===== config.mk =====
export PLATFORM = asap7
export DESIGN_NAME = vram_arbiter
export DESIGN_NICKNAME = d
export VERILOG_FILES = /design/src/rtl/vga_pkg.sv /design/src/rtl/vram_arbiter.sv
export SDC_FILE = /design/constraint.sdc
export NUM_CORES = 1
export LEC_CHECK = 0
export BUFFER_PORTS_ARGS = -buffer_cell BUFx3_ASAP7_75t_R
export CAP_MARGIN = 20
export CORE_MARGIN = 1
export CORE_UTILIZATION = 50
export CORNER = BC
export CTS_CLUSTER_DIAMETER = 15
export DETAILED_ROUTE_END_ITERATION = 10
export PLACE_DENSITY_LB_ADDON = 0.12
export SYNTH_ARGS = -nofsm -noshare
export SYNTH_HDL_FRONTEND = slang
export SYNTH_SLANG_ARGS = --single-unit
export TNS_END_PERCENT = 50

===== constraint.sdc =====
# times in ps, capacitances in fF
create_clock -name clk -period 594 [get_ports clk]
set_input_delay 89.1 -clock clk [delete_from_list [all_inputs] [get_ports clk]]
set_output_delay 89.1 -clock clk [all_outputs]
set_load 1 [all_outputs]

===== src/rtl/vga_pkg.sv =====
// Shared definitions for the VGA VRAM path: host FSM encoding and the
// default starvation bound used by the arbiter.
package vga_pkg;

   typedef enum logic [1:0] {
      HOST_IDLE   = 2'd0,
      HOST_PEND   = 2'd1,
      HOST_ISSUED = 2'd2
   } host_state_e;

   localparam int STARVE_LIMIT_DEF = 16;

endpackage


===== src/rtl/vram_arbiter.sv =====
// Single-port VRAM arbiter: the readout port wins by default, and the host port
// is forced through once it has waited STARVE_LIMIT-1 readout grants.
//
// state       | meaning
// ------------|-----------------------------------------------------------
// HOST_IDLE   | no host request in flight; hostReq is captured here
// HOST_PEND   | host request captured, waiting for (or being given) the port
// HOST_ISSUED | host access hit the VRAM last edge; hostAck pulses this cycle
module vram_arbiter
   import vga_pkg::*;
#(
   parameter int ADDR_W       = 13,
   parameter int DATA_W       = 8,
   parameter int STARVE_LIMIT = STARVE_LIMIT_DEF
) (
   input  logic              clk,
   input  logic              rst,
   input  logic              rdReq,
   input  logic [ADDR_W-1:0] rdAddr,
   output logic              rdValid,
   output logic [DATA_W-1:0] rdData,
   output logic              rdDropped,
   input  logic              hostReq,
   input  logic              hostWe,
   input  logic [ADDR_W-1:0] hostAddr,
   input  logic [DATA_W-1:0] hostWrData,
   output logic              hostAck,
   output logic [DATA_W-1:0] hostRdData,
   output logic              starveErr,
   output logic [ADDR_W-1:0] memAddr,
   output logic              memWe,
   output logic [DATA_W-1:0] memWrData,
   input  logic [DATA_W-1:0] memRdData
);

   localparam int              CNT_W    = $clog2(STARVE_LIMIT);
   localparam logic [CNT_W-1:0] CNT_LAST = CNT_W'(STARVE_LIMIT - 1);

   host_state_e       state_q, state_d;
   logic [CNT_W-1:0]  wait_q, wait_d;
   logic              pend_we_q;
   logic [ADDR_W-1:0] pend_addr_q, mem_addr_q;
   logic [DATA_W-1:0] pend_data_q, mem_wdata_q, rd_data_q, host_rd_q;
   logic              rd_valid_q, dropped_q, starve_q;
   logic              capture, host_grant, force_grant, rd_grant;

   always_comb begin
      state_d     = state_q;
      wait_d      = wait_q;
      capture     = 1'b0;
      host_grant  = 1'b0;
      force_grant = 1'b0;
      case (state_q)
         HOST_IDLE: begin
            if (hostReq) begin
               capture = 1'b1;
               wait_d  = '0;
               state_d = HOST_PEND;
            end
         end
         HOST_PEND: begin
            if (!rdReq) begin
               host_grant = 1'b1;
               state_d    = HOST_ISSUED;
            end else if (wait_q == CNT_LAST) begin
               host_grant  = 1'b1;
               force_grant = 1'b1;
               state_d     = HOST_ISSUED;
            end else begin
               wait_d = wait_q + 1'b1;
            end
         end
         HOST_ISSUED: state_d = HOST_IDLE;
         default:     state_d = HOST_IDLE;
      endcase
      // readout is kept off the bus while reset is asserted so memAddr reads 0
      rd_grant = rdReq & ~host_grant & ~rst;
   end

   assign memAddr    = host_grant ? pend_addr_q : (rd_grant ? rdAddr : mem_addr_q);
   assign memWe      = host_grant & pend_we_q;
   assign memWrData  = host_grant ? pend_data_q : mem_wdata_q;
   assign rdValid    = rd_valid_q;
   assign rdData     = rd_valid_q ? memRdData : rd_data_q;
   assign hostAck    = (state_q == HOST_ISSUED);
   assign hostRdData = (hostAck & ~pend_we_q) ? memRdData : host_rd_q;
   assign rdDropped  = dropped_q;
   assign starveErr  = starve_q;

   always_ff @(posedge clk or posedge rst) begin
      if (rst) begin
         state_q     <= HOST_IDLE;
         wait_q      <= '0;
         pend_we_q   <= 1'b0;
         pend_addr_q <= '0;
         pend_data_q <= '0;
         mem_addr_q  <= '0;
         mem_wdata_q <= '0;
         rd_valid_q  <= 1'b0;
         rd_data_q   <= '0;
         host_rd_q   <= '0;
         dropped_q   <= 1'b0;
         starve_q    <= 1'b0;
      end else begin
         state_q <= state_d;
         wait_q  <= wait_d;
         if (capture) begin
            pend_we_q   <= hostWe;
            pend_addr_q <= hostAddr;
            pend_data_q <= hostWrData;
         end
         if (host_grant | rd_grant) mem_addr_q <= memAddr;
         if (host_grant) mem_wdata_q <= memWrData;
         rd_valid_q <= rd_grant;
         if (rd_valid_q) rd_data_q <= memRdData;
         if (hostAck & ~pend_we_q) host_rd_q <= memRdData;
         dropped_q <= force_grant;
         if (force_grant) starve_q <= 1'b1;
      end
   end

endmodule


==> results of run 1 <==
[cells in the final DEF (no fill, tap or decap), types with 3 or more instances in the layout]
master,count
AND3x1_ASAP7_75t_R,6
AO21x1_ASAP7_75t_R,22
AOI21x1_ASAP7_75t_R,17
BUFx2_ASAP7_75t_R,9
BUFx3_ASAP7_75t_R,90
DFFASRHQNx1_ASAP7_75t_R,68
INVx1_ASAP7_75t_R,20
NAND2x1_ASAP7_75t_R,31
NOR2x1_ASAP7_75t_R,14
OA21x2_ASAP7_75t_R,31
OA22x2_ASAP7_75t_R,13
OAI21x1_ASAP7_75t_R,9
OAI22x1_ASAP7_75t_R,26
OR3x1_ASAP7_75t_R,3
TIEHIx1_ASAP7_75t_R,68
[metal layers]
metal	up-vias	share of wire, %	global-route usage [%]
M3	204	49	16.0
M4	59	11	3.43
M6	0	0	0
M2	1819	35	17.4
M7	-	0	0
M5	2	5.4	3.46
M1	1243	-	-
[worst max path at each step]
stage / start / to / slack [ps] / cells after the start
2_1_floorplan: rst / memAddr[10] / 251 / 5
4_1_cts: state_q[0]$_DFFE_PP0P_ / memAddr[2] / 123 / 6
6_report: state_q[0]$_DFFE_PP0P_ / memAddr[2] / 106 / 6
5_1_grt: state_q[0]$_DFFE_PP0P_ / memAddr[1] / 102 / 6
3_3_place_gp: rdReq / memAddr[8] / 165 / 7
3_5_place_dp: rdReq / memAddr[8] / 160 / 7
[kinds of logic (layout without fill, tap and decap cells)]
group / count (synthesis) / in the layout / share of synthesized area, %
AND/OR/NAND/NOR: 62 / 62 / 11.7
AO/OA/AOI/OAI: 119 / 119 / 29.0
buffers and inverters: 44 / 129 / 5.83
flip-flops: 68 / 68 / 53.4
other: 1 / 68 / 0.0906
[layout make-up]
cell class / instances / area, um^2
tie cells: 68 / 2.97
flip-flops and latches: 68 / 25.8
clock buffers: 11 / 1.01
repair buffers: 91 / 8.02
clock inverters: 5 / 0.423
multi-input cells: 181 / 19.7
fillers: 532 / 34.0
inverters: 22 / 0.991
well taps: 72 / 2.10
[through the flow]
step           std cells  total power [W]  worst slack (ps)
2_1_floorplan        361         0.000501               251
3_3_place_gp         502         0.000581               165
3_5_place_dp         502         0.000585               160
4_1_cts              518         0.000688               123
5_1_grt              518         0.000708               102
6_report             518         0.000686               106
[report_power, final]
group	switching (W)	internal, W
registers	0.0000548	0.000251
clock network	0.0000656	0.0000407
logic	0.000117	0.000156
total	0.000238	0.000448
[sequential cells by signal, summed over array words and instances (netlist names)]
register / cells
host_rd_q: 8
pend_data_q: 8
starveErr: 1
rd_data_q: 8
mem_addr_q: 13
rdDropped: 1
wait_q: 4
state_q: 2
rdValid: 1
pend_we_q: 1
mem_wdata_q: 8
pend_addr_q: 13
==> flow_summary.json, run 1 <==
{
  "setup_repair_after_global_routing_missed_its_margin": "false",
  "cts_buffers": 9,
  "grt_start_max_net_pins": 57,
  "cts.root.buffer_cell": "BUFx2_ASAP7_75t_R",
  "hold_violations": 0,
  "detailedRoute.firstIterationViolations": 97,
  "asyncSetResetFlopFracSynth_pct": 100,
  "floorplan.die_area_um2": 140,
  "first_pass_drt_iterations": 3,
  "whs_path_depth": 1,
  "vias_in_the_first_global_route": 3217,
  "data_arrival_critical_path_ps": 399,
  "detailroute.via_count": 3327,
  "worstPathCellList": "INVx2 -> AND4x2 -> NOR2x2 -> BUFx6f -> OAI22x1 -> BUFx3",
  "cpPeakStageDelay_ps": 83,
  "antenna_cells_inserted": 0,
  "drive_gt1_share_pct": 35.7,
  "critical_path.n_buffers_inverters": 3,
  "netlist-cell-type-count": 25,
  "hold_path_startpoint": "rd_data_q[6]$_DFF_PP0_",
  "cell_type_group_with_the_largest_total_delay_on_the_critical_path": "simple AND/OR/NAND/NOR gates",
  "cp-start-kind": "flip-flop",
  "via_to_cell_ratio": 6.42,
  "placeableCoreArea_um2": 95.0,
  "setup-violations-final": 0,
  "die_height_um": 11.8,
  "remaining_drc_errors": 0,
  "yosys_most_used_dff": "DFFASRHQNx1_ASAP7_75t_R",
  "ports_placed_on_the_boundary": 89,
  "post_synth.cell_area_avg_um2": 0.164,
  "fin_crit_ps": 488,
  "nets": 488,
  "post-synth-top-area-cell": "DFFASRHQNx1_ASAP7_75t_R",
  "path_clk_slew_ps": 25,
  "hold_slack_ps": 37.1,
  "clock_latency_reported_for_the_late_side_of_the_worst_skew_pair_ps": 46,
  "synth_top_cell_area_share_pct": 53.4,
  "initial_core_util_pct": 50.8,
  "setup.worst_path.class": "reg2out",
  "yosys_warnings": 1,
  "holdCritPathClass": "reg2reg",
  "global_route.overflow_total": 0,
  "drtAntennaViolNets": 0,
  "utilization_pct": 64.2,
  "cts-resized-gates": 0,
  "gpl.final_weighted_congestion": 0.522,
  "synth.most_common_cell": "DFFASRHQNx1_ASAP7_75t_R",
  "yosysSeqAreaShare_pct": 53.4,
  "post_drt_wl_per_cell_um": 1.74,
  "power.density_cell_area_nw_per_um2": 11200,
  "regToRegStartpoint": "state_q[0]$_DFFE_PP0P_",
  "worst-r2r-setup-slack_ps": 244,
  "synth-seq-cells": 68,
  "reg2reg_path_depth": 5,
  "r2r_end": "mem_addr_q[2]$_DFFE_PP0P_",
  "row_count": 36,
  "grt_first_pass_wirelength_mm": 1.48,
  "crit_path_max_fanout": 39,
  "synthCells": 294,
  "cts_hold_buf": 0,
  "cts_setup_buffers": 0,
  "tritoncts_clock_tree": "done",
  "synth_top_cells_by_area": "DFFASRHQNx1_ASAP7_75t_R (53%), OAI22x1_ASAP7_75t_R (7.8%), OA21x2_ASAP7_75t_R (6.5%), NAND2x1_ASAP7_75t_R (5.6%), AOI21x1_ASAP7_75t_R (4.1%)",
  "syn-cell-area_um2": 48.3,
  "finalInstanceArea_um2": 61.0,
  "fin_setup_tns_ps": 0,
  "period_share_pct": 82.2,
  "irDropWorstVdd_mv": 3.10,
  "m3RoutedLength_um": 443,
  "cts.path.max_buffers": 2,
  "timing_worst_slew_pin_value_ps": 185,
  "clock-sinks": 68,
  "port_buffers": 88,
  "cp_slowest_cell": "AND4x2_ASAP7_75t_R",
  "m4_wirelength_um": 95,
  "max_freq_mhz": 2050,
  "die_w_um": 11.8,
  "status": "finished clean",
  "layout-area-overhead-vs-synth_pct": 26.2,
  "leakage_nw": 27.9,
  "post-dp-hpwl_um": 659,
  "globalRouteTotalUtil_pct": 8.14,
  "final.setup_skew_ps": 4.02,
  "wl_m2_um": 312,
  "worstHoldEndpoint": "rd_data_q[6]$_DFF_PP0_",
  "worstPathRequired_ps": 505,
  "synth_commonest_cells": "DFFASRHQNx1_ASAP7_75t_R (68), NAND2x1_ASAP7_75t_R (31), OA21x2_ASAP7_75t_R (31), OAI22x1_ASAP7_75t_R (26), AO21x1_ASAP7_75t_R (22)",
  "standard_cell_area_after_detailed_placement_um2": 59.5,
  "h_tree_lvls": 3,
  "timing.max_slew.rel_slack_pct": 42.3,
  "endpoint_kind": "primary output",
  "maxCapViolations": 0,
  "slew_violations": 0,
  "drt_wl_total_um": 901
}
(Power assumes the default switching activity.)
==> run 2, diff against run 1 <==
Settings changed: CORE_UTILIZATION 50 to 49.
Clock period 594 ps to 430 ps, I/O delays scaled along.
==> flow_summary.json, run 2 (synthesized netlist as in run 1, its figures left out) <==
{
  "die_height_um": 11.9,
  "via_to_cell_ratio": 6.46,
  "status": "finished clean",
  "grt_start_max_net_pins": 82,
  "post-dp-hpwl_um": 635,
  "cts_hold_buf": 0,
  "final.setup_skew_ps": 3.98,
  "final_layout_fill_cell_count": 558,
  "crit_path_max_fanout": 30,
  "detailroute.via_count": 3360,
  "fin_crit_ps": 341,
  "drtAntennaViolNets": 0,
  "timing_worst_slew_pin_value_ps": 128,
  "drt_wl_total_um": 899,
  "internal_power_summed_over_all_cells_w": 0.000612,
  "setup-violations-final": 0,
  "leakage_nw": 28.0,
  "nets": 490,
  "clock-sinks": 68,
  "endpoint_kind": "primary output",
  "drive_gt1_share_pct": 35.9,
  "remaining_drc_errors": 0,
  "max_freq_mhz": 2930,
  "worstPathRequired_ps": 366,
  "detailedRoute.firstIterationViolations": 153,
  "port_buffers": 88,
  "power.density_cell_area_nw_per_um2": 15400,
  "relative_contribution_of_sequential_cells_to_total_power_pct": 44.9,
  "post_drt_wl_per_cell_um": 1.73,
  "setup_repair_after_global_routing_missed_its_margin": "false",
  "placeableCoreArea_um2": 96.1,
  "floorplan.die_area_um2": 142,
  "finalNonFillerCells": 520,
  "antenna_cells_inserted": 0,
  "cp-start-kind": "flip-flop",
  "row_count": 36,
  "first_pass_drt_iterations": 2,
  "global_route.overflow_total": 0,
  "total_switching_power_w": 0.000327,
  "die_w_um": 11.9,
  "setup.worst_path.class": "reg2out",
  "gpl.final_weighted_congestion": 0.556,
  "h_tree_lvls": 3,
  "period_share_pct": 79.4,
  "fin_setup_tns_ps": 0,
  "globalRouteTotalUtil_pct": 8.15,
  "cts.path.max_buffers": 2,
  "layout-area-overhead-vs-synth_pct": 26.5,
  "power_switching_share_pct": 34.9,
  "placedCellCount": 504,
  "m3RoutedLength_um": 412,
  "most-common-layout-cells": "BUFx3_ASAP7_75t_R (91), DFFASRHQNx1_ASAP7_75t_R (68), TIEHIx1_ASAP7_75t_R (68), NAND2x1_ASAP7_75t_R (31), OA21x2_ASAP7_75t_R (31)",
  "maxCapViolations": 0,
  "grt_first_pass_wirelength_mm": 1.48,
  "wl_m2_um": 325,
  "initial_core_util_pct": 50.3,
  "layout_top_registers": "mem_addr_q x13, pend_addr_q x13",
  "clock_latency_reported_for_the_late_side_of_the_worst_skew_pair_ps": 46,
  "cts-resized-gates": 0,
  "slew_violations": 0,
  "cts.root.buffer_cell": "BUFx2_ASAP7_75t_R",
  "p_comb_share_pct": 40.1,
  "ports_placed_on_the_boundary": 89,
  "tritoncts_clock_tree": "done",
  "cts_setup_buffers": 0,
  "data_arrival_critical_path_ps": 277,
  "p_clk_share_pct": 15.0,
  "irDropWorstVdd_mv": 3.81,
  "path_clk_slew_ps": 28,
  "vias_in_the_first_global_route": 3206,
  "most_frequent_standard_cell_in_the_layout_excluding_fill_and_tap_cells": "BUFx3_ASAP7_75t_R",
  "top_layer": "M5",
  "holdCritPathClass": "in2reg",
  "cts_buffers": 9,
  "hold_violations": 0,
  "m4_wirelength_um": 107,
  "timing.max_slew.rel_slack_pct": 60.1
}
## run 2: worst max-delay path, stage by stage (launching register included)
cell	delay, ps
DFFASRHQNx1_ASAP7_75t_R	64
INVx2_ASAP7_75t_R	14
AND4x2_ASAP7_75t_R	31
NOR2x2_ASAP7_75t_R	33
BUFx6f_ASAP7_75t_R	34
OAI22x1_ASAP7_75t_R	17
BUFx3_ASAP7_75t_R	17
## run 2: final cells by class
cell class | count | area [um^2] | share of cell area, %
Clock buffer | 11 | 0.904 | 1.48
Clock inverter | 5 | 0.437 | 0.716
Inverter | 22 | 0.991 | 1.62
Multi-Input combinational cell | 181 | 19.7 | 32.2
Sequential cell | 68 | 25.8 | 42.2
Tap cell | 72 | 2.10 | 3.44
Tie cell | 68 | 2.97 | 4.87
Timing Repair Buffer | 93 | 8.25 | 13.5
## run 2: path summary, 6_finish.rpt
path | slack, ps | depth (start not counted) | start | end
max | 89 | 6 | state_q[0]$_DFFE_PP0P_ | memAddr[5]
min | 27 | 3 | memRdData[0] | rd_data_q[0]$_DFF_PP0_
max reg2reg | 201 | 5 | state_q[0]$_DFFE_PP0P_ | mem_wdata_q[2]$_DFFE_PP0P_
min reg2reg | 37 | 1 | rd_data_q[2]$_DFF_PP0_ | rd_data_q[2]$_DFF_PP0_
max in group asynchronous | 354 | 3 | rst | mem_addr_q[5]$_DFFE_PP0P_
min in group asynchronous | 34 | 3 | rst | pend_addr_q[2]$_DFFE_PP0P_
## run 2: routing by layer
layer	vias up	global-route usage, %
M7	-	0
M5	0	3.48
M1	1247	-
M6	0	0
M2	1821	19.0
M4	59	3.36
M3	233	14.7
## run 2: power by group through the flow
stage	Combinational (W)	Clock [W]	Sequential [W]
6_report	0.000377	0.000141	0.000422
5_1_grt	0.000395	0.000148	0.000428
4_1_cts	0.000379	0.000142	0.000422
3_5_place_dp	0.000378	0	0.000430
3_3_place_gp	0.000374	0	0.000428
2_1_floorplan	0.000273	0	0.000419
## run 2: per-stage QoR
step	instance area, um^2	hold WS, ps	util [%]	setup WS (ps)	total power, W
after floorplan	51.2	37.1	-	136	0.000693
after global placement	59.8	36.7	62.2	127	0.000802
after detailed placement	59.8	37.2	62.2	125	0.000807
after CTS	61.1	26.5	63.6	95.9	0.000943
after global routing	61.1	24.2	63.6	79.5	0.000971
final	61.1	27.1	63.6	88.6	0.000940
==> run 3, diff against run 2 <==
Settings changed: CORE_UTILIZATION 49 to 50.
Clock period 430 ps to 344 ps, I/O delays scaled along.
==> flow_summary.json, run 3 (synthesized netlist as in run 1, its figures left out) <==
{
  "status": "finished clean",
  "nets": 492,
  "crit_path_max_fanout": 29,
  "post-dp-hpwl_um": 661,
  "m4_wirelength_um": 93,
  "wl_m2_um": 323,
  "detailroute.via_count": 3335,
  "drtAntennaViolNets": 0,
  "placedCellCount": 506,
  "power.density_cell_area_nw_per_um2": 19100,
  "cts.path.max_buffers": 2,
  "grt_start_max_net_pins": 40,
  "post_drt_wl_per_cell_um": 1.72,
  "placeableCoreArea_um2": 95.0,
  "data_arrival_critical_path_ps": 275,
  "row_count": 36,
  "setup_repair_after_global_routing_missed_its_margin": "false",
  "final_layout_fill_cell_count": 519,
  "setup.worst_path.class": "reg2out",
  "setup-violations-final": 0,
  "ports_placed_on_the_boundary": 89,
  "grt_first_pass_wirelength_mm": 1.48,
  "endpoint_kind": "primary output",
  "timing_worst_slew_pin_value_ps": 137,
  "die_height_um": 11.8,
  "m3RoutedLength_um": 426,
  "tritoncts_clock_tree": "done",
  "most-common-layout-cells": "BUFx3_ASAP7_75t_R (92), DFFASRHQNx1_ASAP7_75t_R (68), TIEHIx1_ASAP7_75t_R (68), NAND2x1_ASAP7_75t_R (31), OA21x2_ASAP7_75t_R (31)",
  "cts-resized-gates": 0,
  "cts_setup_buffers": 0,
  "detailedRoute.firstIterationViolations": 75,
  "most_frequent_standard_cell_in_the_layout_excluding_fill_and_tap_cells": "BUFx3_ASAP7_75t_R",
  "irDropWorstVdd_mv": 4.67,
  "h_tree_lvls": 3,
  "cts_hold_buf": 0,
  "finalNonFillerCells": 522,
  "maxCapViolations": 0,
  "remaining_drc_errors": 0,
  "period_share_pct": 95.0,
  "final.setup_skew_ps": 4.25,
  "globalRouteTotalUtil_pct": 8.19,
  "leakage_nw": 28.3,
  "clock-sinks": 68,
  "dpl_ws_ps": 73.3,
  "port_buffers": 88,
  "path_clk_slew_ps": 31,
  "gpl.final_weighted_congestion": 0.521,
  "clock_latency_reported_for_the_late_side_of_the_worst_skew_pair_ps": 47,
  "cts_buffers": 9,
  "slew_violations": 0,
  "timing.max_slew.rel_slack_pct": 57.3,
  "drive_gt1_share_pct": 36.2,
  "fin_setup_tns_ps": 0,
  "hold_slack_ps": 12.4,
  "initial_core_util_pct": 50.8,
  "vias_in_the_first_global_route": 3240,
  "cp-start-kind": "flip-flop",
  "first_pass_drt_iterations": 4,
  "layout_top_registers": "mem_addr_q x13, pend_addr_q x13",
  "worstPathRequired_ps": 292,
  "drt_wl_total_um": 896,
  "floorplan.die_area_um2": 140,
  "holdCritPathClass": "in2reg",
  "die_w_um": 11.8,
  "cts.root.buffer_cell": "BUFx2_ASAP7_75t_R",
  "finalWorstSetupSlack_ps": 17.3,
  "via_to_cell_ratio": 6.39,
  "worst-r2r-setup-slack_ps": 113,
  "fin_crit_ps": 327,
  "max_freq_mhz": 3060,
  "antenna_cells_inserted": 0,
  "layout-area-overhead-vs-synth_pct": 26.8,
  "global_route.overflow_total": 0,
  "hold_violations": 0
}
run 3: cell count changes in the layout (fill, tap and decap cells not counted), sizes merged:
cell / delta
INV: +2
run 3: worst paths after layout:
check	end	cells after the start	startpoint
setup / recovery	memAddr[11]	6	state_q[0]$_DFFE_PP0P_
hold reg to reg	rd_data_q[4]$_DFF_PP0_	1	rd_data_q[4]$_DFF_PP0_
hold / removal	rd_data_q[0]$_DFF_PP0_	3	memRdData[0]
max in group asynchronous	pend_data_q[6]$_DFFE_PP0P_	3	rst
setup reg to reg	wait_q[1]$_DFFE_PP0P_	5	state_q[0]$_DFFE_PP0P_
min in group asynchronous	pend_addr_q[2]$_DFFE_PP0P_	2	rst
run 3: final cells by class:
cell class / count / area, um^2 / area share (%)
clock buffers: 9 / 0.656 / 1.07
inverters: 22 / 0.991 / 1.62
well taps: 72 / 2.10 / 3.43
tie cells: 68 / 2.97 / 4.85
repair buffers: 95 / 8.49 / 13.9
clock inverters: 7 / 0.612 / 1.00
multi-input cells: 181 / 19.7 / 32.1
flip-flops and latches: 68 / 25.8 / 42.1
run 3: power breakdown:
| part | switching [W] | internal, W |
|---|---|---|
| combinational | 0.000202 | 0.000271 |
| sequential | 0.0000932 | 0.000434 |
| clock | 0.000121 | 0.0000494 |
| total | 0.000416 | 0.000755 |
run 3: through the flow:
| step | instance area (um^2) | power, W | utilization (%) |
|---|---|---|---|
| 6_report | 61.3 | 0.00117 | 64.5 |
| 5_1_grt | 61.3 | 0.00121 | 64.5 |
| 4_1_cts | 61.3 | 0.00118 | 64.5 |
| 3_5_place_dp | 60.0 | 0.00101 | 63.2 |
| 3_3_place_gp | 60.0 | 0.00101 | 63.2 |
| 2_1_floorplan | 51.2 | 0.000866 | - |
run 3: routing by layer:
| layer | GRT usage (%) | vias to the layer above | part of all wire [%] |
|---|---|---|---|
| M1 | - | 1251 | - |
| M2 | 18.6 | 1842 | 36 |
| M3 | 15.3 | 185 | 48 |
| M4 | 3.26 | 57 | 10 |
| M5 | 3.58 | 0 | 5.9 |
| M6 | 0 | 0 | 0 |
| M7 | 0 | - | 0 |
run 3: critical path, stage by stage, from the launching register on:
cell and delay [ps]:
DFFASRHQNx1_ASAP7_75t_R 64, INVx2_ASAP7_75t_R 14, AND4x2_ASAP7_75t_R 55, NOR2x2_ASAP7_75t_R 22, BUFx6f_ASAP7_75t_R 26, OAI22x1_ASAP7_75t_R 17
BUFx3_ASAP7_75t_R 17
